==> src/rtl/frame_hdr_insert_pkg.sv <==
// Shared definitions for the frame header insertion stage: FSM state
// encoding, header field offsets and the per-sample count width.
package frame_hdr_insert_pkg;

   localparam int CNT_WIDTH = 16;
   localparam int LEN_LSB   = 0;
   localparam int SEQ_LSB   = 16;

   // S_HDR: a new frame is about to start (header pending when enabled).
   // S_DATA: samples of the current frame pass straight through.
   typedef enum logic [0:0] {
      S_HDR  = 1'b0,
      S_DATA = 1'b1
   } state_e;

   // Header word: frame length (cnt_limit + 1, wrapping) in the low half,
   // frame sequence number in the high half.
   function automatic logic [31:0] make_hdr(input logic [CNT_WIDTH-1:0] limit,
                                            input logic [CNT_WIDTH-1:0] seq);
      logic [31:0] h;
      h = '0;
      h[LEN_LSB +: CNT_WIDTH] = limit + CNT_WIDTH'(1);
      h[SEQ_LSB +: CNT_WIDTH] = seq;
      return h;
   endfunction

endpackage

==> src/rtl/frame_hdr_insert_axis_out_reg.sv <==
// axis_out_reg: single AXI-Stream output register. Holds its word while the
// consumer stalls and reports when a new word may be written.
module axis_out_reg #(
   parameter int DATA_WIDTH = 32
) (
   input  logic                  clk,
   input  logic                  rst,
   input  logic                  load,
   input  logic [DATA_WIDTH-1:0] in_data,
   input  logic                  in_last,
   input  logic                  out_ready,
   output logic                  out_valid,
   output logic [DATA_WIDTH-1:0] out_data,
   output logic                  out_last,
   output logic                  can_load
);

   logic                  valid_q, valid_d;
   logic [DATA_WIDTH-1:0] data_q, data_d;
   logic                  last_q, last_d;

   // Register is free when empty or when its word leaves this cycle.
   assign can_load = !valid_q | out_ready;

   // Next-state for the output word: load new word, drain, or hold.
   always_comb begin
      valid_d = valid_q;
      data_d  = data_q;
      last_d  = last_q;
      if (can_load) begin
         valid_d = load;
      end
      if (load) begin
         data_d = in_data;
         last_d = in_last;
      end
   end

   // Output register state.
   always_ff @(posedge clk or posedge rst) begin
      if (rst) begin
         valid_q <= 1'b0;
         data_q  <= '0;
         last_q  <= 1'b0;
      end else begin
         valid_q <= valid_d;
         data_q  <= data_d;
         last_q  <= last_d;
      end
   end

   assign out_valid = valid_q;
   assign out_data  = data_q;
   assign out_last  = last_q;

endmodule

==> src/rtl/frame_hdr_insert.sv <==
// frame_hdr_insert: turns the aligned sample stream (count + final flag) into
// an AXI-Stream with tlast per frame, optionally prefixing each frame with a
// header word, and flags count discontinuities (sticky seq_err).
// Build option: define FRAME_HDR_EN to insert the header word; without it the
// S_HDR state is transparent and no header is emitted.
//
// Handshake: a word moves on either interface only in a cycle where both
// valid and ready are high; valid never depends on ready, and an offered
// output word (data/last) is held unchanged until it is taken.
module frame_hdr_insert
   import frame_hdr_insert_pkg::*;
#(
   parameter int DATA_WIDTH = 32
) (
   input  logic                  clk,
   input  logic                  sync_reset,
   input  logic                  s_axis_tvalid,
   input  logic [DATA_WIDTH-1:0] s_axis_tdata,
   input  logic [CNT_WIDTH-1:0]  s_axis_count,
   input  logic                  s_axis_final_cnt,
   output logic                  s_axis_tready,
   input  logic [CNT_WIDTH-1:0]  cnt_limit,
   output logic                  m_axis_tvalid,
   output logic [DATA_WIDTH-1:0] m_axis_tdata,
   output logic                  m_axis_tlast,
   input  logic                  m_axis_tready,
   output logic [CNT_WIDTH-1:0]  frame_seq,
   output logic                  seq_err,
   output state_e                dbg_state
);

   state_e                state_q, state_d;
   logic [CNT_WIDTH-1:0]  frame_seq_q, frame_seq_d;
   logic [CNT_WIDTH-1:0]  exp_cnt_q, exp_cnt_d;
   logic                  seq_err_q, seq_err_d;

   logic                  can_load;
   logic                  hdr_mode;
   logic                  hdr_load;
   logic                  accept;
   logic                  reg_load;
   logic [DATA_WIDTH-1:0] hdr_word;
   logic [DATA_WIDTH-1:0] reg_data;
   logic                  reg_last;

`ifdef FRAME_HDR_EN
   assign hdr_mode = (state_q == S_HDR);
`else
   assign hdr_mode = 1'b0;
`endif

   // Input is held off during reset, while a header is pending, or while the
   // output register cannot take a word.
   assign s_axis_tready = !sync_reset & can_load & !hdr_mode;
   assign accept        = s_axis_tvalid & s_axis_tready;
   assign hdr_load      = hdr_mode & s_axis_tvalid & can_load;
   assign reg_load      = hdr_load | accept;

   // Header word built from the live cnt_limit and the current frame number.
   always_comb begin
      hdr_word       = '0;
      hdr_word[31:0] = make_hdr(cnt_limit, frame_seq_q);
   end

   assign reg_data = hdr_load ? hdr_word : s_axis_tdata;
   assign reg_last = hdr_load ? 1'b0 : s_axis_final_cnt;

   // FSM, frame numbering and count-continuity check.
   always_comb begin
      state_d     = state_q;
      frame_seq_d = frame_seq_q;
      exp_cnt_d   = exp_cnt_q;
      seq_err_d   = seq_err_q;
      if (hdr_load) begin
         state_d = S_DATA;
      end
      if (accept) begin
         if (s_axis_count != exp_cnt_q) begin
            seq_err_d = 1'b1;
         end
         if (s_axis_final_cnt) begin
            state_d     = S_HDR;
            frame_seq_d = frame_seq_q + CNT_WIDTH'(1);
            exp_cnt_d   = '0;
         end else begin
            state_d   = S_DATA;
            exp_cnt_d = s_axis_count + CNT_WIDTH'(1);
         end
      end
   end

   // Control state registers.
   always_ff @(posedge clk or posedge sync_reset) begin
      if (sync_reset) begin
         state_q     <= S_HDR;
         frame_seq_q <= '0;
         exp_cnt_q   <= '0;
         seq_err_q   <= 1'b0;
      end else begin
         state_q     <= state_d;
         frame_seq_q <= frame_seq_d;
         exp_cnt_q   <= exp_cnt_d;
         seq_err_q   <= seq_err_d;
      end
   end

   axis_out_reg #(
      .DATA_WIDTH (DATA_WIDTH)
   ) u_out_reg (
      .clk       (clk),
      .rst       (sync_reset),
      .load      (reg_load),
      .in_data   (reg_data),
      .in_last   (reg_last),
      .out_ready (m_axis_tready),
      .out_valid (m_axis_tvalid),
      .out_data  (m_axis_tdata),
      .out_last  (m_axis_tlast),
      .can_load  (can_load)
   );

   assign frame_seq = frame_seq_q;
   assign seq_err   = seq_err_q;
   assign dbg_state = state_q;

endmodule
==> config.mk <==
export PLATFORM = asap7
export DESIGN_NAME = frame_hdr_insert
export DESIGN_NICKNAME = d
export VERILOG_FILES = /design/src/rtl/frame_hdr_insert_pkg.sv /design/src/rtl/frame_hdr_insert_axis_out_reg.sv /design/src/rtl/frame_hdr_insert.sv
export SDC_FILE = /design/constraint.sdc
export NUM_CORES = 1
export LEC_CHECK = 0
export ABC_AREA = 0
export BUFFER_PORTS_ARGS = -buffer_cell BUFx4_ASAP7_75t_R
export CORE_ASPECT_RATIO = 1.2
export CORE_MARGIN = 1.5
export CORE_UTILIZATION = 58
export CORNER = BC
export CTS_BUF_LIST = BUFx8_ASAP7_75t_R
export DETAILED_ROUTE_END_ITERATION = 8
export GPL_TIMING_DRIVEN = 0
export PLACE_DENSITY = 0.95
export SYNTH_ARGS = -nofsm -noshare
export SYNTH_HDL_FRONTEND = slang
export SYNTH_HIERARCHICAL = 1
export SYNTH_MINIMUM_KEEP_SIZE = 0
export SYNTH_SLANG_ARGS = --single-unit
==> constraint.sdc <==
# times in ps, capacitances in fF
create_clock -name clk -period 380 [get_ports clk]
set_input_delay 19 -clock clk [delete_from_list [all_inputs] [get_ports clk]]
set_output_delay 19 -clock clk [all_outputs]
set_load 2 [all_outputs]
==> results_dict.tcl, run 1 <==
set metrics [dict create \
    skew_ps 2.21 \
    drt-m2-wl_um 398 \
    crit_start "u_out_reg/out_valid" \
    worst_slack_ps 110 \
    synth_most_common_cell "DFFASRHQNx1" \
    gp_congestion 0.515 \
    ys_types 26 \
    cp.required_ps 406 \
    r2r-end "u_out_reg/out_data[10]" \
    whs_ps 2.86 \
    layout-drive-gt1-share_pct 46.4 \
    cts_buffers 9 \
    finalMaxSlewViolations 0 \
    root_buffer "BUFx8" \
    syn_to_final_growth_pct 40.6 \
    ys_warn_count 33 \
    arrival_ps 296 \
    synth_common_cells "68 x DFFASRHQNx1, 58 x INVx1, 38 x XNOR2x2" \
    ctsHoldBuffers 33 \
    grt_max_degree 36 \
    reg2reg_from "u_out_reg/out_valid" \
    wl_m3_um 612 \
    hold_path_class "in -> reg" \
    cts_setup_buffers 0 \
    yosysTopAreaCell "DFFASRHQNx1" \
    grtUsageTotal_pct 9.55 \
    synth_flop_cell "DFFASRHQNx1" \
    synth_area_leaders "DFFASRHQNx1 51%, XNOR2x2 12%, OA21x2 7.3%" \
    ir_worst_vdd_uv 3560 \
    post-dp-hpwl_um 881 \
    setup-violations-final 0 \
    io_pins 122 \
    grt_pass1_vias 3700 \
    initial_core_util_pct 59.7 \
    fillers 311 \
    detail-route-antenna-nets 0 \
    run_status "finished, final reports clean" \
    busiest_layer "M3" \
    tightestPinTransition_ps 213 \
    dp_cells 566 \
    die-area_um2 152 \
    cts.path.max_buffers 2 \
    powerDensity_mw_per_mm2 12000 \
    chipHeight_um 13.2 \
    reg2reg_depth 10 \
    worst_setup_path_end_kind "flip-flop" \
    power_mw 0.856 \
    clk_pin_slew_ps 11 \
    crit_end "u_out_reg/out_data[10]" \
    totalWireLength_um 1170 \
    cts_resized 0 \
    synth-seq-area-share_pct 51.0 \
    place_ws_ps 112 \
    tns_ps 0 \
    dr.first_iter.drc_count 89 \
    leakage_nw 39.5 \
    cts_max_level 3 \
    dr_wl_m4_um 109 \
    synth-seq-cells 68 \
    clkSinkCount 68 \
    m2_usage_pct 19.3 \
    r2r_setup_slack_ps 110 \
    rsz0062_at_grt "false" \
    netlist.area_leader.share_pct 51.0 \
    crit_fanout 10 \
    drv_cap 0 \
    cts_tree "done" \
    antennaDiodeCount 0 \
    syn_area_per_cell_um2 0.158 \
    grtUsagem4_pct 3.85 \
    m3_usage_pct 20.2 \
    grt_pass1_wl_um 1870 \
    fin_nets 605 \
    dr.pass1.iters 4 \
    clock_latency_ps 40 \
    num_rows 37 \
    finalHoldViolations 0 \
    wl_per_cell_um 1.90 \
    syn_area_um2 50.6 \
    core_um2 84.7 \
    critical_path_class "reg -> reg" \
    post-route-drc-count 0 \
    via_per_inst 6.11 \
    min_period_over_period_pct 71.1 \
    grt_overflow 0 \
    fmax_mhz 3700 \
    portBuffers 105 \
    final_cells 615 \
    synthCells 321 \
    synth-async-reset-ratio_pct 100 \
    start_kind "flip-flop" \
    min_period_ps 270 \
    die_w_um 11.5 \
    dr_total_vias 3756 \
    relSlewSlack_pct 33.4 \
]
==> state kept, by name (all words and copies together), names as in the netlist <==
signal,count
dbg_state,1
exp_cnt_q,16
frame_seq,16
seq_err,1
u_out_reg/out_data,32
u_out_reg/out_last,1
u_out_reg/out_valid,1
==> cell usage in the layout, fill, tap and decap left out, types with 2 or more instances in the layout <==
master       Yosys  layout
OA21x2          36      36
INVx4            1       2
BUFx6f           4       4
OAI22x1         13      13
BUFx4            0     105
AND4x1           5       5
OR5x1            5       5
BUFx4f           3       3
AND2x2           8       8
BUFx2            4      37
TIEHIx1          2      68
XNOR2x2         38      38
INVx2            0       3
BUFx8            0      12
AND3x1           5       5
NOR2x1           4       4
XNOR2x1          3       3
NAND2x1         35      35
INVx1           58      58
OR3x1           11      11
OR4x1            7       7
DFFASRHQNx1     68      68
OAI21x1          5       5
==> worst min path at each step <==
| stage | depth (start not counted) | slack [ps] | endpoint | from |
|---|---|---|---|---|
| after global placement | 1 | 40 | exp_cnt_q[1] | exp_cnt_q[1] |
| final | 3 | 3 | u_out_reg/out_valid | m_axis_tready |
| after CTS | 3 | 2 | u_out_reg/out_valid | m_axis_tready |
| after global routing | 3 | 1 | u_out_reg/out_valid | m_axis_tready |
| after detailed placement | 1 | 41 | exp_cnt_q[6] | exp_cnt_q[6] |
| after floorplan | 1 | 23 | u_out_reg/out_data[21] | s_axis_tdata[21] |
==> metrics by stage <==
step / util [%] / area, um^2
floorplan: - / 53.5
global placement: 78.3 / 66.3
detailed placement: 78.3 / 66.3
CTS: 84.0 / 71.1
global route: 84.0 / 71.1
finish: 84.0 / 71.1
==> report_power, final <==
group	leakage (nW)	internal [mW]	switching, mW
sequential	7.96	0.286	0.0417
combinational	29.6	0.167	0.115
clock	1.99	0.146	0.100
total	39.5	0.599	0.257
==> layout make-up <==
cell class	count	area, um^2	area share [%]
Buffer	12	1.49	2.09
Timing Repair Buffer	138	13.1	18.5
Tap cell	74	2.16	3.03
Multi-Input combinational cell	180	20.6	29.0
Sequential cell	68	25.8	36.3
Tie cell	68	2.97	4.18
Clock buffer	12	2.10	2.95
Inverter	59	2.62	3.69
Clock inverter	4	0.262	0.369
==> metal layers <==
| metal | share of wire (%) | vias up |
|---|---|---|
| M1 | - | 1379 |
| M2 | 34 | 2068 |
| M3 | 52 | 252 |
| M4 | 9.3 | 57 |
| M5 | 4.1 | 0 |
| M6 | 0 | 0 |
| M7 | 0 | - |
==> cell families after synthesis <==
kind of cell | after synthesis | share of synthesized area (%)
other | 2 | 0.173
XOR/XNOR | 41 | 13.1
buffers and inverters | 71 | 8.13
AO/OA/AOI/OAI | 56 | 12.6
flip-flops | 68 | 51.0
AND/OR/NAND/NOR | 83 | 15.1
==> worst max-delay path, stage by stage (launching register included) <==
cell and delay [ps]:
DFFASRHQNx1 43, OR2x2 21, INVx1 8, OR3x1 28, INVx1 13, BUFx2 31, BUFx2 39, INVx4 14
BUFx4f 22, NAND2x1 13, OA21x2 17
Power figures use the tool's default switching activity.
==> run 2: changes to the inputs <==
Settings changed: CORE_UTILIZATION 58 to 54.
Clock period 380 ps to 253 ps, I/O delays scaled along.
==> run 2 against run 1 <==
Largest power group unchanged. Clock skew is 0.20 ps lower. Critical path depth fell by 4. Global-route usage fell by 0.71 points. Critical endpoint is now frame_seq[15]. Via count decreased by 0.27%. Total power is 49% higher. Core utilization decreased by 4.7 points. Cell count grew 1.1%. Sequential share of layout area shrank 0.24 points. Combinational power increased by 52%. Count of clock-buffer cells in the layout unchanged.
==> results_dict.tcl, run 2 (synthesized netlist as in run 1, its figures left out) <==
set metrics [dict create \
    cts_buffers 9 \
    layout-drive-gt1-share_pct 47.1 \
    cts_tree "done" \
    drt-m2-wl_um 386 \
    fin_nets 612 \
    crit_path_frequent_cell "OR5x1" \
    fillers 389 \
    grt_max_degree 36 \
    dr.first_iter.drc_count 79 \
    min_period_over_period_pct 97.9 \
    worst_setup_path_end_kind "flip-flop" \
    clock_latency_ps 39 \
    wl_per_cell_um 1.84 \
    post-route-drc-count 0 \
    grt_overflow 0 \
    syn_to_final_growth_pct 41.5 \
    post-dp-hpwl_um 857 \
    crit_chain "OR3x1 -> BUFx6f -> OR5x1 -> OR5x2 -> OR5x1 -> XNOR2x1" \
    tightestPinTransition_ps 215 \
    finalHoldViolations 0 \
    cts_max_level 3 \
    crit_fanout 8 \
    dr.pass1.iters 3 \
    postLayoutCoreUtil_pct 79.3 \
    clkSinkCount 68 \
    leakage_nw 39.8 \
    finalMaxSlewViolations 0 \
    rsz0062_at_grt "false" \
    min_period_ps 248 \
    final_common_cell "BUFx4" \
    run_status "finished, final reports clean" \
    start_kind "flip-flop" \
    dr_wl_m4_um 124 \
    ir_worst_vdd_uv 4880 \
    hold_path_class "in -> reg" \
    register_area_um2 25.8 \
    die-area_um2 161 \
    die_w_um 11.8 \
    relSlewSlack_pct 32.9 \
    multi_input_area_um2 20.6 \
    grtUsageTotal_pct 8.85 \
    detail-route-antenna-nets 0 \
    arrival_ps 273 \
    gp_congestion 0.516 \
    slowest_stage "DFFASRHQNx1" \
    io_pins 122 \
    setup-violations-final 0 \
    cts.path.max_buffers 2 \
    grt_pass1_vias 3697 \
    num_rows 38 \
    portBuffers 105 \
    chipHeight_um 13.6 \
    clk_pin_slew_ps 11 \
    critical_path_class "reg -> reg" \
    final_cells 622 \
    cp.required_ps 278 \
    drv_cap 0 \
    slowest_delay_ps 50 \
    antennaDiodeCount 0 \
    dr_total_vias 3746 \
    core_um2 90.3 \
    grt_pass1_wl_um 1840 \
    powerDensity_mw_per_mm2 17800 \
    tns_ps 0 \
    initial_core_util_pct 56.0 \
    fmax_mhz 4040 \
    final_cell_mix "105 x BUFx4, 68 x DFFASRHQNx1, 68 x TIEHIx1, 58 x INVx1, 42 x BUFx2" \
    totalWireLength_um 1140 \
    root_buffer "BUFx8" \
    skew_ps 2.01 \
    largest_reg_flops 32 \
    wl_m3_um 585 \
    via_per_inst 6.02 \
    dp_cells 568 \
    highest-signal-layer "M5" \
]
run 2: cell type report:
type                    count  share of cell area, %
clock buffers              12                   2.93
flip-flops and latches     68                   36.0
inverters                  59                   3.67
well taps                  76                   3.10
clock inverters             2                  0.163
repair buffers            146                   19.2
multi-input cells         180                   28.8
plain buffers              11                   2.00
tie cells                  68                   4.16
run 2: repair_timing:
action,4_1_cts,5_1_grt
endpoints found under the setup margin,34,1
resized for setup,1,1
pin swaps,0,0
setup buffers,0,1
endpoints found under the hold margin,39,2
hold buffers,38,2
cloned,0,0
run 2: worst paths after layout:
check,start,endpoint,slack (ps),depth (start not counted)
setup / recovery,frame_seq[0],frame_seq[15],5,6
hold / removal,s_axis_count[3],exp_cnt_q[3],1,3
setup reg to reg,frame_seq[0],frame_seq[15],5,6
hold reg to reg,exp_cnt_q[6],exp_cnt_q[6],41,1
max in group asynchronous,sync_reset,u_out_reg/out_data[17],186,2
min in group asynchronous,sync_reset,u_out_reg/out_valid,32,2
run 2: routing by layer:
layer | GRT usage (%) | vias to the layer above
M1 | - | 1390
M2 | 18.5 | 2057
M3 | 18.7 | 252
M4 | 2.73 | 47
M5 | 3.22 | 0
M6 | 0 | 0
M7 | 0 | -
run 2: power by group:
group | internal, mW | switching, mW | leakage (nW) | total [mW]
Sequential | 0.430 | 0.0596 | 7.96 | 0.489
Clock | 0.216 | 0.142 | 1.89 | 0.357
Combinational | 0.255 | 0.174 | 29.9 | 0.430
run 2: through the flow:
| stage | setup WS, ps | instance area [um^2] | hold slack (ps) | power (mW) |
|---|---|---|---|---|
| global route | 1.23 | 71.6 | 0.601 | 1.31 |
| detailed placement | -14.9 | 66.4 | 34.5 | 0.906 |
| floorplan | 6.18 | 53.5 | 17.1 | 0.745 |
| finish | 5.26 | 71.6 | 1.23 | 1.28 |
| CTS | 4.84 | 71.3 | 0.0705 | 1.27 |
| global placement | -12.5 | 66.4 | 34.3 | 0.897 |
run 2: critical path: cells and delay by family, from the launching register on:
family	cells	cell delay, ps
buffers and inverters	1	16
XOR/XNOR	1	11
AND/OR/NAND/NOR	4	154
flip-flops	1	50
==> run 3: changes to the inputs <==
Settings changed: CORE_UTILIZATION 54 to 58, REMOVE_ABC_BUFFERS set to 1.
Clock period 253 ps to 290 ps, I/O delays scaled along.
==> run 3 against run 2 <==
Combinational power shrank 17%. Highest routed layer unchanged. Sequential share of layout area increased by 0.88 points. Worst setup slack got worse by 0.40 ps. Critical path type unchanged.
==> results_dict.tcl, run 3 (synthesized netlist as in run 1, its figures left out) <==
set metrics [dict create \
    run_status "finished, final reports clean" \
    busiest_layer "M3" \
    fillers 347 \
    place_ws_ps -46.7 \
    grt_overflow 0 \
    skew_ps 1.88 \
    clock_latency_ps 39 \
    dr_total_vias 3762 \
    totalWireLength_um 1180 \
    rsz0062_at_grt "false" \
    m2_usage_pct 17.4 \
    clkPwrFrac_pct 29.3 \
    portBuffers 105 \
    clk_pin_slew_ps 11 \
    critical_path_class "reg -> reg" \
    worst_setup_path_end_kind "flip-flop" \
    largest_reg_flops 32 \
    finalMaxSlewViolations 0 \
    cts_setup_buffers 0 \
    num_rows 37 \
    crit_fanout 67 \
    final_common_cell "BUFx4" \
    internal_power_mw 0.787 \
    die_w_um 11.5 \
    root_buffer "BUFx8" \
    arrival_ps 311 \
    cts_buffers 9 \
    grtUsageTotal_pct 9.71 \
    reg2reg_from "u_out_reg/out_valid" \
    cp.required_ps 316 \
    post-dp-hpwl_um 816 \
    whs_ps 1.82 \
    final_cell_mix "105 x BUFx4, 68 x DFFASRHQNx1, 68 x TIEHIx1, 58 x INVx1, 38 x XNOR2x2" \
    ir_worst_vdd_uv 5010 \
    tightestPinTransition_ps 227 \
    worst_slack_ps 4.86 \
    m3_usage_pct 21.4 \
    via_per_inst 6.23 \
    chipHeight_um 13.2 \
    core_um2 84.7 \
    fmax_mhz 3510 \
    powerDensity_mw_per_mm2 16000 \
    initial_core_util_pct 59.7 \
    io_pins 122 \
    cts_max_level 3 \
    multi_input_area_um2 20.7 \
    r2r_setup_slack_ps 5 \
    grt_pass1_wl_um 1900 \
    leakage_nw 37.9 \
    comb_power_share_pct 32.1 \
    die-area_um2 152 \
    finalHoldViolations 0 \
    syn_to_final_growth_pct 38.1 \
    relSlewSlack_pct 29.0 \
    clkSinkCount 68 \
    start_kind "flip-flop" \
    drv_cap 0 \
    cts.path.max_buffers 2 \
    dr.first_iter.drc_count 68 \
    p_sw_mw 0.330 \
    switching_share_pct 29.5 \
    fin_nets 595 \
    hp-start "s_axis_count[15]" \
    grt_pass1_vias 3755 \
    dr.pass1.iters 4 \
    detail-route-antenna-nets 0 \
    gp_congestion 0.579 \
    antennaDiodeCount 0 \
    grt_max_degree 68 \
    share_seq_of_total_power_pct 38.5 \
    setup-violations-final 0 \
    wl_per_cell_um 1.96 \
    min_period_over_period_pct 98.3 \
    post-route-drc-count 0 \
    min_period_ps 285 \
    layout-drive-gt1-share_pct 45.5 \
    register_area_um2 25.8 \
    crit_start "u_out_reg/out_valid" \
    cts_tree "done" \
    grtUsagem4_pct 4.47 \
    hold_path_class "in -> reg" \
]
[run 3: cell count changes in the layout (fill, tap and decap cells not counted), moves of 2 or more]
cell	before	now
BUFx6f	4	0
BUFx4f	3	0
BUFx3	2	0
BUFx2	42	35
[run 3: metal layers]
| layer | vias up | routed length (um) |
|---|---|---|
| M2 | 2021 | 333 |
| M5 | 0 | 72 |
| M4 | 84 | 131 |
| M6 | 0 | 0 |
| M1 | 1359 | - |
| M3 | 298 | 647 |
| M7 | - | 0 |
[run 3: path summary, 6_finish.rpt]
path                                                to  cells past startpoint
worst max-delay path            u_out_reg/out_data[16]                      7
worst min-delay path                     exp_cnt_q[15]                      3
max in group asynchronous                 exp_cnt_q[7]                      2
worst min register to register           exp_cnt_q[10]                      1
worst max register to register  u_out_reg/out_data[16]                      7
min in group asynchronous       u_out_reg/out_data[21]                      2
[run 3: layout make-up]
| type | count | share of cell area (%) |
|---|---|---|
| tie cells | 68 | 4.26 |
| inverters | 59 | 3.80 |
| flip-flops and latches | 68 | 36.9 |
| clock buffers | 13 | 3.26 |
| clock inverters | 2 | 0.146 |
| repair buffers | 140 | 19.0 |
| well taps | 74 | 3.09 |
| multi-input cells | 180 | 29.6 |
[run 3: worst max-delay path, cell delays in order, from the launching register on]
cell and delay, ps:
DFFASRHQNx1 43, OR2x2 21, INVx1 8, OR3x1 30, INVx2 47, INVx5 51, NAND2x1 29, OA21x2 19
[run 3: power by group through the flow]
stage | logic [mW] | clock network, mW | registers [mW]
finish | 0.359 | 0.328 | 0.430
global route | 0.374 | 0.343 | 0.434
CTS | 0.357 | 0.328 | 0.429
detailed placement | 0.346 | 0 | 0.434
global placement | 0.340 | 0 | 0.432
floorplan | 0.211 | 0 | 0.427
[run 3: what timing repair did]
item | in CTS | in global routing
setup endpoints to repair | 48 | 31
endpoints found under the hold margin | 36 | 0
hold buffers | 35 | 0
gates resized for setup | 1 | 2
[run 3: through the flow]
stage / util [%] / power (mW) / std cells / setup TNS (ps) / instance area (um^2)
after floorplan: - / 0.638 / 375 / -311 / 52.0
after global placement: 76.6 / 0.772 / 554 / -1586 / 64.9
after detailed placement: 76.6 / 0.780 / 554 / -1755 / 64.9
after CTS: 82.4 / 1.11 / 604 / 0 / 69.8
after global routing: 82.5 / 1.15 / 604 / 0 / 69.9
final: 82.5 / 1.12 / 604 / 0 / 69.9
